--- src/rtl/head_soccer_sprite_scheduler.sv ---
// Frame-synchronous sprite update scheduler: round-robin admits game-logic updates
// into shadow registers, committed to live outputs at vblank start. Optional: HS_SCHED_CLAMP_EN.
module head_soccer_sprite_scheduler #(
  parameter int unsigned V_ACTIVE = 480,
  parameter int unsigned H_ACTIVE = 640,
  parameter int unsigned C1_X0    = 100,
  parameter int unsigned C1_Y0    = 380,
  parameter int unsigned C2_X0    = 500,
  parameter int unsigned C2_Y0    = 380,
  parameter int unsigned CHAR_S0  = 40,
  parameter int unsigned BALL_X0  = 320,
  parameter int unsigned BALL_Y0  = 200,
  parameter int unsigned BALL_S0  = 8
) (
  input  logic        vga_clk,
  input  logic        reset,
  input  logic [9:0]  DrawX,
  input  logic [9:0]  DrawY,
  input  logic [2:0]  req_valid,
  output logic [2:0]  req_ready,
  input  logic [29:0] req_x,
  input  logic [29:0] req_y,
  input  logic [29:0] req_s,
  output logic [9:0]  Char1X,
  output logic [9:0]  Char1Y,
  output logic [9:0]  Char1S,
  output logic [9:0]  Char2X,
  output logic [9:0]  Char2Y,
  output logic [9:0]  Char2S,
  output logic [9:0]  BallX,
  output logic [9:0]  BallY,
  output logic [9:0]  BallS,
  output logic        frame_tick,
  output logic [2:0]  pending
);

  localparam int unsigned CW   = 10;
  localparam int unsigned NREQ = 3;

  localparam logic [NREQ-1:0][CW-1:0] X_RST = {CW'(BALL_X0), CW'(C2_X0), CW'(C1_X0)};
  localparam logic [NREQ-1:0][CW-1:0] Y_RST = {CW'(BALL_Y0), CW'(C2_Y0), CW'(C1_Y0)};
  localparam logic [NREQ-1:0][CW-1:0] S_RST = {CW'(BALL_S0), CW'(CHAR_S0), CW'(CHAR_S0)};

  typedef enum logic {ACCEPT, COMMIT} state_t;

  state_t                    state;
  logic [1:0]                rr_ptr;
  logic                      vblank, vblank_d, vb_rise;
  logic [NREQ-1:0][CW-1:0]   sh_x, sh_y, sh_s;
  logic [NREQ-1:0][CW-1:0]   lv_x, lv_y, lv_s;
  logic [NREQ-1:0][CW-1:0]   in_x, in_y, in_s;
  logic [1:0]                o0, o1, o2, gnt_idx;
  logic                      gnt_vld;
  logic                      cfg_unused;

  // DrawX is carried for visibility only; H_ACTIVE matters only with clamping.
  assign cfg_unused = ^{DrawX, CW'(H_ACTIVE)};

  assign vblank  = (DrawY >= CW'(V_ACTIVE));
  assign vb_rise = vblank & ~vblank_d;

`ifdef HS_SCHED_CLAMP_EN
  // Saturate incoming values to the visible area and a 63-pixel max size.
  always_comb begin
    in_x = '0;
    in_y = '0;
    in_s = '0;
    for (int i = 0; i < NREQ; i++) begin
      in_x[i] = (req_x[i*CW +: CW] > CW'(H_ACTIVE - 1)) ? CW'(H_ACTIVE - 1) : req_x[i*CW +: CW];
      in_y[i] = (req_y[i*CW +: CW] > CW'(V_ACTIVE - 1)) ? CW'(V_ACTIVE - 1) : req_y[i*CW +: CW];
      in_s[i] = (req_s[i*CW +: CW] > CW'(63)) ? CW'(63) : req_s[i*CW +: CW];
    end
  end
`else
  assign in_x = req_x;
  assign in_y = req_y;
  assign in_s = req_s;
`endif

  // Round-robin search order starts just after the last winner.
  always_comb begin
    o0 = 2'd0;
    o1 = 2'd1;
    o2 = 2'd2;
    case (rr_ptr)
      2'd0: begin o0 = 2'd1; o1 = 2'd2; o2 = 2'd0; end
      2'd1: begin o0 = 2'd2; o1 = 2'd0; o2 = 2'd1; end
      default: begin o0 = 2'd0; o1 = 2'd1; o2 = 2'd2; end
    endcase
    gnt_vld = 1'b1;
    gnt_idx = o0;
    if (req_valid[o0])      gnt_idx = o0;
    else if (req_valid[o1]) gnt_idx = o1;
    else begin
      gnt_idx = o2;
      gnt_vld = req_valid[o2];
    end
  end

  assign req_ready = (state == ACCEPT && gnt_vld) ? (3'b001 << gnt_idx) : 3'b000;

  always_ff @(posedge vga_clk) begin
    if (reset) begin
      state      <= ACCEPT;
      rr_ptr     <= 2'd2;
      pending    <= '0;
      frame_tick <= 1'b0;
      vblank_d   <= 1'b1;
      sh_x       <= X_RST;
      sh_y       <= Y_RST;
      sh_s       <= S_RST;
      lv_x       <= X_RST;
      lv_y       <= Y_RST;
      lv_s       <= S_RST;
    end else begin
      vblank_d   <= vblank;
      frame_tick <= 1'b0;
      case (state)
        ACCEPT: begin
          if (gnt_vld) begin
            sh_x[gnt_idx]    <= in_x[gnt_idx];
            sh_y[gnt_idx]    <= in_y[gnt_idx];
            sh_s[gnt_idx]    <= in_s[gnt_idx];
            pending[gnt_idx] <= 1'b1;
            rr_ptr           <= gnt_idx;
          end
          if (vb_rise) begin
            state      <= COMMIT;
            frame_tick <= 1'b1;
          end
        end
        COMMIT: begin
          // Only slots with a fresh update move; the rest keep their live values.
          for (int i = 0; i < NREQ; i++) begin
            if (pending[i]) begin
              lv_x[i] <= sh_x[i];
              lv_y[i] <= sh_y[i];
              lv_s[i] <= sh_s[i];
            end
          end
          pending <= '0;
          state   <= ACCEPT;
        end
        default: state <= ACCEPT;
      endcase
    end
  end

  assign Char1X = lv_x[0];
  assign Char1Y = lv_y[0];
  assign Char1S = lv_s[0];
  assign Char2X = lv_x[1];
  assign Char2Y = lv_y[1];
  assign Char2S = lv_s[1];
  assign BallX  = lv_x[2];
  assign BallY  = lv_y[2];
  assign BallS  = lv_s[2];

endmodule

--- config.mk ---
export PLATFORM = asap7
export DESIGN_NAME = head_soccer_sprite_scheduler
export DESIGN_NICKNAME = d
export VERILOG_FILES = /design/src/rtl/head_soccer_sprite_scheduler.sv
export SDC_FILE = /design/constraint.sdc
export NUM_CORES = 1
export LEC_CHECK = 0
export ABC_AREA = 1
export ABC_CLOCK_PERIOD_IN_PS = 560
export BUFFER_PORTS_ARGS = -buffer_cell BUFx2_ASAP7_75t_R
export CORE_MARGIN = 0.5
export CORE_UTILIZATION = 35
export CORNER = WC
export CTS_CLUSTER_SIZE = 8
export DETAILED_ROUTE_END_ITERATION = 8
export HOLD_SLACK_MARGIN = 6.0
export PLACE_DENSITY = 0.53
export SLEW_MARGIN = 20
export SYNTH_ARGS = -nofsm -noshare
export SYNTH_HDL_FRONTEND = slang
export SYNTH_SLANG_ARGS = --single-unit
--- constraint.sdc ---
# times in ps, capacitances in fF
create_clock -name vga_clk -period 560 [get_ports vga_clk]
set_clock_uncertainty 5 [all_clocks]
set_input_delay 0 -clock vga_clk [delete_from_list [all_inputs] [get_ports vga_clk]]
set_output_delay 0 -clock vga_clk [all_outputs]
set_load 2 [all_outputs]
==> results of run 1 <==
-- synthesized netlist by cell type --
library cell  number  area [um^2]
AO21x1            55        4.811
AOI21x1           33        3.849
DFFHQNx1         187        54.53
NAND3x2            1       0.2916
OA21x2            22        2.245
NAND2x2            5       0.7290
NAND2x1           90        7.873
OR2x2             11       0.9623
INVx2              3       0.1750
BUFx4f             2       0.2333
OAI22x1            1       0.1458
AO31x2             1       0.2333
AND2x2            13        1.137
AO22x2             1       0.1458
BUFx3             10       0.8748
BUFx4              1       0.1021
BUFx6f             7        1.021
AND3x1            26        2.274
OA211x2           59        6.882
INVx4              3       0.2624
AO32x1             1       0.1166
NOR2x1           113        9.885
NAND3x1            3       0.4811
BUFx12f            1       0.2624
INVx1            164        7.173
NOR2x2            12        1.750
BUFx2            108        7.873
OAI21x1          136        15.86
BUFx5              3       0.3499
-- sequential cells by signal (all words and copies together), names as in the netlist --
register	cells
sh_s	30
sh_x	30
sh_y	30
BallS	10
BallX	10
BallY	10
Char1S	10
Char1X	10
Char1Y	10
Char2S	10
Char2X	10
Char2Y	10
pending	3
rr_ptr	2
frame_tick	1
vblank_d	1
-- area by class of cell --
| type | instances | area share [%] |
|---|---|---|
| Timing Repair inverter | 1 | 0.04967 |
| Inverter | 170 | 4.363 |
| Timing Repair Buffer | 575 | 24.54 |
| Tap cell | 142 | 2.351 |
| Clock inverter | 7 | 0.5298 |
| Clock buffer | 25 | 3.096 |
| Sequential cell | 187 | 30.97 |
| Multi-Input combinational cell | 584 | 34.10 |
-- timing repair --
action / in CTS / in global routing
hold endpoints to repair: 96 / 54
hold buffers: 270 / 66
gates cloned: 1 / 1
endpoints found under the setup margin: 3 / 32
setup buffers: 4 / 13
resized for setup: 8 / 17
pin swaps: 6 / 4
-- layer usage --
layer	wire length [um]	GRT usage (%)
M2	1347	22.24
M3	1509	17.44
M4	242	2.813
M5	91	2.136
M6	0	0
M7	0	0
-- cell usage in the layout (no fill, tap or decap), drive strengths merged --
cell       n
NAND3      4
AO21      55
OA211     59
AND3      26
OAI21    136
NAND2     95
INV      177
AND2      13
AO31       1
AOI21     33
OAI22      1
AO22       1
CKINVDC    1
OR2       11
AO32       1
DFFHQN   187
OA21      22
NOR2     126
BUF      600
-- worst paths after layout --
check / startpoint / endpoint / slack (ps) / cells after the start
max: rr_ptr[1]$_SDFFE_PP1P_ / sh_s[15]$_SDFFE_PP1P_ / 12 / 13
min: req_s[1] / sh_s[11]$_SDFFE_PP0P_ / 10 / 8
max reg2reg: rr_ptr[1]$_SDFFE_PP1P_ / sh_s[15]$_SDFFE_PP1P_ / 12 / 13
min reg2reg: sh_x[12]$_SDFFE_PP1P_ / Char2X[2]$_SDFFE_PP1P_ / 87 / 2
-- critical path: cells and delay by family (launching register included) --
kind | cells | cell delay, ps
AO/OA/AOI/OAI | 4 | 97
buffers and inverters | 7 | 238
AND/OR/NAND/NOR | 2 | 60
flip-flops | 1 | 122
-- power breakdown --
group / switching [uW] / internal (uW) / leakage (uW) / total [uW]
Clock: 120 / 167 / 0.126 / 288
Sequential: 25.3 / 393 / 0.538 / 419
Combinational: 228 / 182 / 1.57 / 411
Total: 373 / 742 / 2.24 / 1120
-- cells by family after synthesis --
| logic type | after synthesis | share of synthesized area, % |
|---|---|---|
| compound gates | 309 | 25.87 |
| buf+inv | 302 | 13.83 |
| flops | 187 | 41.14 |
| simple gates | 274 | 19.15 |
-- per-stage QoR --
step / cells / setup WS [ps] / util (%) / power (uW) / setup TNS, ps
floorplan: 1072 / 99.60 / - / 715.7 / 0
global placement: 1304 / 17.52 / 38.47 / 755.6 / 0
detailed placement: 1304 / 13.84 / 38.47 / 757.0 / 0
CTS: 1611 / -28.91 / 45.64 / 1104 / -91.64
global route: 1691 / -6.086 / 47.39 / 1157 / -21.06
finish: 1691 / 11.59 / 47.39 / 1118 / 0
==> qor.yml, run 1 <==
ys_types: 29
cts_tree: "built"
finalInstanceArea_um2: 176.1
cp_common_cell: "BUFx2"
cp.arrival_ps: 650
root_buffer: "BUFx4"
slowest_delay_ps: 122
cts_made_buffers: 17
clk_latency_ps: 128
die_area_um2: 418.6
multi_input_area_um2: 60.06
synth-seq-area-share_pct: 41.14
regArea_um2: 54.54
nets: 1651
drt-initial-drc-count: 146
worstPathCellList: "INVx4, NAND2x2, OAI21x1, INVx2, AOI21x1, BUFx4f, OR2x2, BUFx2, OAI21x1, BUFx2, BUFx2, OAI21x1, BUFx2"
slew_headroom_pct: 30.97
powerDensity_nw_per_um2: 6347
wirelength_um: 3191
p_leak_uw: 2.237
dieHeight_um: 20.46
die-width_um: 20.46
crit_path_end_kind: "flip-flop"
drv_cap: 0
outcome: "complete, no violations"
drv_slew: 0
clk_path_buf_depth: 2
worstPathRequired_ps: 662
grt_overflow: 0
startpoint_type: "flip-flop"
first_pass_iters: 4
viasPerCell: 6.109
grt_start_max_net_pins: 61
grt_pass1_wl_um: 4781
ir_drop_mv: 2.311
h-tree-depth: 4
fmax_mhz: 1823
num_rows: 71
antenna_left: 0
fillerInstances: 1904
io_buffers: 196
hp-class: "in -> reg"
vias: 10330
path_class: "reg -> reg"
crit_path_top_delay_cell: "DFFHQNx2"
period_share_pct: 97.93
ys_seq_elements: 187
grt_pass1_vias: 9429
hpwl_um: 2075
cts_sinks: 187
core_um2: 371.6
finalWeightedCongestion: 0.5466
drc: 0
antenna_cells: 0
synth_warnings: 1
rsz0062_at_grt: "true"
syn_inst: 1072
postPlaceCellArea_um2: 143.0
drive_above_1_share_pct: 48.10
clkTransAtPathRegs_ps: 28
period_needed_ps: 548.4
synth_nets: 1187
tightestPinTransition_ps: 220.9
wl_per_cell_um: 1.887
cp_max_fo: 12
holdWs_ps: 10.14
avgSynthCellArea_um2: 0.1236
setup-violations-final: 0
ioPinCount: 212
netlist_area_um2: 132.5
grtUsageTotal_pct: 9.130
layout-area-overhead-vs-synth_pct: 32.88
finalHoldViolations: 0
start_util_pct: 35.66
(Power assumes the default switching activity.)
==> inputs of run 2 (changes only) <==
- CELL_PAD_IN_SITES_DETAIL_PLACEMENT: not set -> 1
- CELL_PAD_IN_SITES_GLOBAL_PLACEMENT: not set -> 1
- PLACE_DENSITY: 0.53 -> 0.65
==> run 2 against run 1 <==
  * Sequential share of layout area is 0.10 points lower
  * Clock power fell by 4%
  * Non-clock buffer count rose by 8
  * Final cell count increased by 0.41%
  * Hold slack gained 3.1 ps
  * Core utilization rose by 0.16 points
  * Clock-buffer cell count fell by 5
  * Critical endpoint is now sh_s[20]$_SDFFE_PP0P_
  * Largest cell class unchanged
  * Global-route usage is 1.0 points higher
==> qor.yml, run 2 (synthesis results as in run 1) <==
io_buffers: 196
mostFrequentLayoutCells: "BUFx2, DFFHQNx1, INVx1, OAI21x1, NOR2x1"
slew_headroom_pct: 25.23
grt_start_max_net_pins: 61
antenna_cells: 0
finalWeightedCongestion: 0.5545
setup-violations-final: 0
p_leak_uw: 2.260
whs_path_depth: 8
reg_top3: "sh_s (30), sh_x (30), sh_y (30)"
dieHeight_um: 20.46
grt_overflow: 0
root_buffer: "BUFx4"
start_util_pct: 35.66
fmax_mhz: 1830
h-tree-depth: 4
wl_per_cell_um: 2.120
mostFrequentLayoutCell: "BUFx2"
period_share_pct: 97.55
vias: 10600
switching_power_uw: 387.6
core_um2: 371.6
layout-area-overhead-vs-synth_pct: 33.33
die_area_um2: 418.6
use_m4_pct: 3.238
swShare_pct: 35.00
path_class: "reg -> reg"
nets: 1658
hpwl_um: 2149
holdWs_ps: 13.27
tightestPinTransition_ps: 239.3
m3_usage_pct: 21.45
ir_drop_mv: 2.244
drc: 0
finalHoldViolations: 0
crit_path_end_kind: "flip-flop"
clkPwrFrac_pct: 25.0
grtUsageTotal_pct: 10.15
dp.cells: 1310
wirelength_um: 3600
viasPerCell: 6.243
drv_cap: 0
hp-class: "in -> reg"
grt_pass1_vias: 10160
cp_max_fo: 24
pre_cts_ws_ps: 20.08
clk_path_buf_depth: 2
clk_latency_ps: 131
antenna_left: 0
combPwrFrac_pct: 37.2
ioPinCount: 212
grt_busiest_layer: "M2"
cts_sinks: 187
cp.arrival_ps: 648
clkTransAtPathRegs_ps: 28
p_seq_share_pct: 37.9
cts_tree: "built"
period_needed_ps: 546.3
die-width_um: 20.46
rr_worst_depth: 11
fillerInstances: 2620
first_pass_iters: 4
outcome: "complete, no violations"
powerDensity_nw_per_um2: 6267
startpoint_type: "flip-flop"
cts_made_buffers: 17
drv_slew: 0
drt-initial-drc-count: 216
instances_no_fill: 1698
internal-power_uw: 717.5
num_rows: 71
drive_above_1_share_pct: 48.20
use_m2_pct: 22.50
grt_pass1_wl_um: 5243
worstPathRequired_ps: 662
layout_setup_ws_ps: 13.70
finalPower_uw: 1107
## run 2: worst paths after layout
| path | startpoint | end | slack, ps |
|---|---|---|---|
| max reg2reg | rr_ptr[1]$_SDFFE_PP1P_ | sh_s[20]$_SDFFE_PP0P_ | 14 |
| min reg2reg | vblank_d$_SDFF_PP1_ | frame_tick$_SDFF_PP0_ | 72 |
| min | req_s[7] | sh_s[17]$_SDFFE_PP0P_ | 13 |
| max | rr_ptr[1]$_SDFFE_PP1P_ | sh_s[20]$_SDFFE_PP0P_ | 14 |
## run 2: power groups by stage
stage	Combinational (uW)	Clock, uW	Sequential [uW]
2_1_floorplan	289	0	427
3_3_place_gp	326	0	431
3_5_place_dp	329	0	431
4_1_cts	388	280	420
5_1_grt	434	292	422
6_report	411	277	419
## run 2: area by class of cell
class	count	area (um^2)	share of cell area [%]
Clock buffer	20	4.447	2.516
Clock inverter	12	2.347	1.328
Timing Repair inverter	1	0.08748	0.04950
Sequential cell	187	54.54	30.87
Multi-Input combinational cell	583	59.79	33.84
Inverter	170	7.684	4.348
Tap cell	142	4.141	2.343
Timing Repair Buffer	583	43.67	24.71
## run 2: metrics by stage
step | area [um^2] | setup TNS (ps) | utilization [%]
2_1_floorplan | 132.5 | 0 | -
3_3_place_gp | 143.4 | 0 | 38.59
3_5_place_dp | 143.6 | 0 | 38.64
4_1_cts | 170.5 | 0 | 45.88
5_1_grt | 176.7 | -12.16 | 47.55
6_report | 176.7 | 0 | 47.55
## run 2: what timing repair did
action | CTS | global route
resized for setup | 3 | 9
setup buffers | 4 | 15
gates cloned | 1 | 0
hold endpoints to repair | 96 | 60
hold buffers | 270 | 66
setup endpoints to repair | 3 | 52
pin swaps | 4 | 3
## run 2: worst max-delay path, cell delays in order (launching register included)
cell and delay (ps):
DFFHQNx2 121, INVx4 30, NAND2x2 20, OAI21x1 19, NOR2x1 31, AOI21x1 38, BUFx3 44, BUFx3 64
AND3x1 59, BUFx2 30, OA21x2 29, BUFx2 28
## run 2: layer usage
metal  up-vias  wire [um]
M7           -          0
M6           0          0
M5           0         81
M4         114        260
M3         464       1868
M2        5754       1389
M1        4269          -
==> inputs of run 3 (changes only) <==
- CORE_UTILIZATION: 35 -> 43
- PLACE_DENSITY: 0.65 -> 0.77
==> run 3 against run 2 <==
  * Final cell count fell by 2.8%
  * Global-route usage up 2.5 points
  * Clock power shrank 9.0%
  * Non-clock buffer count shrank 32
  * Total power decreased by 2.3%
  * Critical path type is now reg -> out
==> qor.yml, run 3 (synthesis results as in run 1) <==
cts_tree: "built"
h-tree-depth: 4
num_rows: 64
layout_setup_ws_ps: 9.503
nets: 1625
fmax_mhz: 1817
finalHoldViolations: 0
first_pass_iters: 3
drv_cap: 0
path_class: "reg -> out"
setup-violations-final: 0
tns_ps: 0
grtUsageTotal_pct: 12.66
hp-class: "in -> reg"
wl_m4_um: 256
finalPower_uw: 1082
die_area_um2: 344.3
dieHeight_um: 18.56
clk_path_buf_depth: 2
clkTransAtPathRegs_ps: 29
drv_slew: 0
hpwl_um: 2067
core_um2: 302.3
drc: 0
cp.arrival_ps: 546
startpoint_type: "flip-flop"
cts_sinks: 187
p_leak_uw: 2.191
powerDensity_nw_per_um2: 6248
ir_drop_mv: 3.047
outcome: "complete, no violations"
wirelength_um: 3713
grt_overflow: 0
wirelength_m2_um: 1323
io_buffers: 196
r2r_start: "rr_ptr[1]$_SDFFE_PP1P_"
mostFrequentLayoutCell: "BUFx2"
layout-area-overhead-vs-synth_pct: 30.66
cts_made_buffers: 17
root_buffer: "BUFx4"
worstPathRequired_ps: 555
finalWeightedCongestion: 0.5537
grt_start_max_net_pins: 61
antenna_left: 0
whs_path_depth: 6
slew_headroom_pct: 39.34
tightestPinTransition_ps: 194.1
clk_latency_ps: 127
period_needed_ps: 550.5
drive_above_1_share_pct: 47.01
rr_worst_depth: 12
r2r_slack_ps: 10
period_share_pct: 98.30
drt-initial-drc-count: 140
top_layer_used: "M5"
viasPerCell: 6.520
wl_per_cell_um: 2.249
cp-startpoint: "rr_ptr[1]$_SDFFE_PP1P_"
wl_m3_um: 2008
antenna_cells: 0
mostFrequentLayoutCells: "BUFx2, DFFHQNx1, INVx1, OAI21x1, NOR2x1"
rr_endpoint: "sh_y[16]$_SDFFE_PP1P_"
rsz0062_at_grt: "true"
die-width_um: 18.56
grt_pass1_wl_um: 5483
vias: 10770
cp_max_fo: 9
start_util_pct: 43.84
ioPinCount: 212
pre_cts_ws_ps: 6.456
cp-endpoint: "req_ready[1]"
crit_path_end_kind: "output port"
reg_top3: "sh_s (30), sh_x (30), sh_y (30)"
grt_pass1_vias: 10540
## run 3: timing repair
action	in CTS	in global routing
hold endpoints to repair	97	44
pin swaps	3	4
setup buffers	7	19
resized for setup	3	23
hold buffers	268	37
setup endpoints to repair	3	78
## run 3: power by group
group          internal, uW  total, uW  switching, uW
combinational           175        409            233
sequential              393        420           26.8
clock                   125        252            127
## run 3: worst min-delay path by stage
stage                             to  startpoint  slack, ps
6_report        sh_x[3]$_SDFFE_PP0P_       reset          7
5_1_grt         sh_y[9]$_SDFFE_PP0P_    req_y[9]          7
4_1_cts         sh_y[7]$_SDFFE_PP0P_    req_y[7]        -67
3_5_place_dp   sh_x[28]$_SDFFE_PP1P_   req_x[28]         49
3_3_place_gp   sh_x[28]$_SDFFE_PP1P_   req_x[28]         48
2_1_floorplan  sh_x[28]$_SDFFE_PP1P_   req_x[28]         15
## run 3: through the flow
step	std cells	util, %	hold slack, ps	area [um^2]
finish	1651	57.28	7.383	173.2
global route	1651	57.28	6.890	173.2
floorplan	1072	-	14.60	132.5
detailed placement	1290	47.12	48.58	142.4
CTS	1596	55.75	-67.04	168.5
global placement	1290	47.12	47.63	142.4
## run 3: routing by layer
layer	GRT usage (%)	vias up
M1	-	4203
M2	26.20	5894
M3	28.47	525
M4	3.391	143
M5	2.902	0
M6	0	0
M7	0	-
## run 3: area by class of cell
class	count	area (um^2)
Sequential cell	187	54.54
Tap cell	128	3.732
Clock inverter	11	2.041
Inverter	170	7.684
Fill cell	2302	129.2
Clock buffer	21	3.966
Timing Repair Buffer	551	41.52
Multi-Input combinational cell	583	59.68
## run 3: worst max-delay path: stages, from the launching register on
cell and delay [ps]:
DFFHQNx2 127, INVx4 32, NAND2x2 21, OAI21x1 20, NOR2x1 32, AOI21x1 31
BUFx3 42, AND2x2 60, BUFx2 49
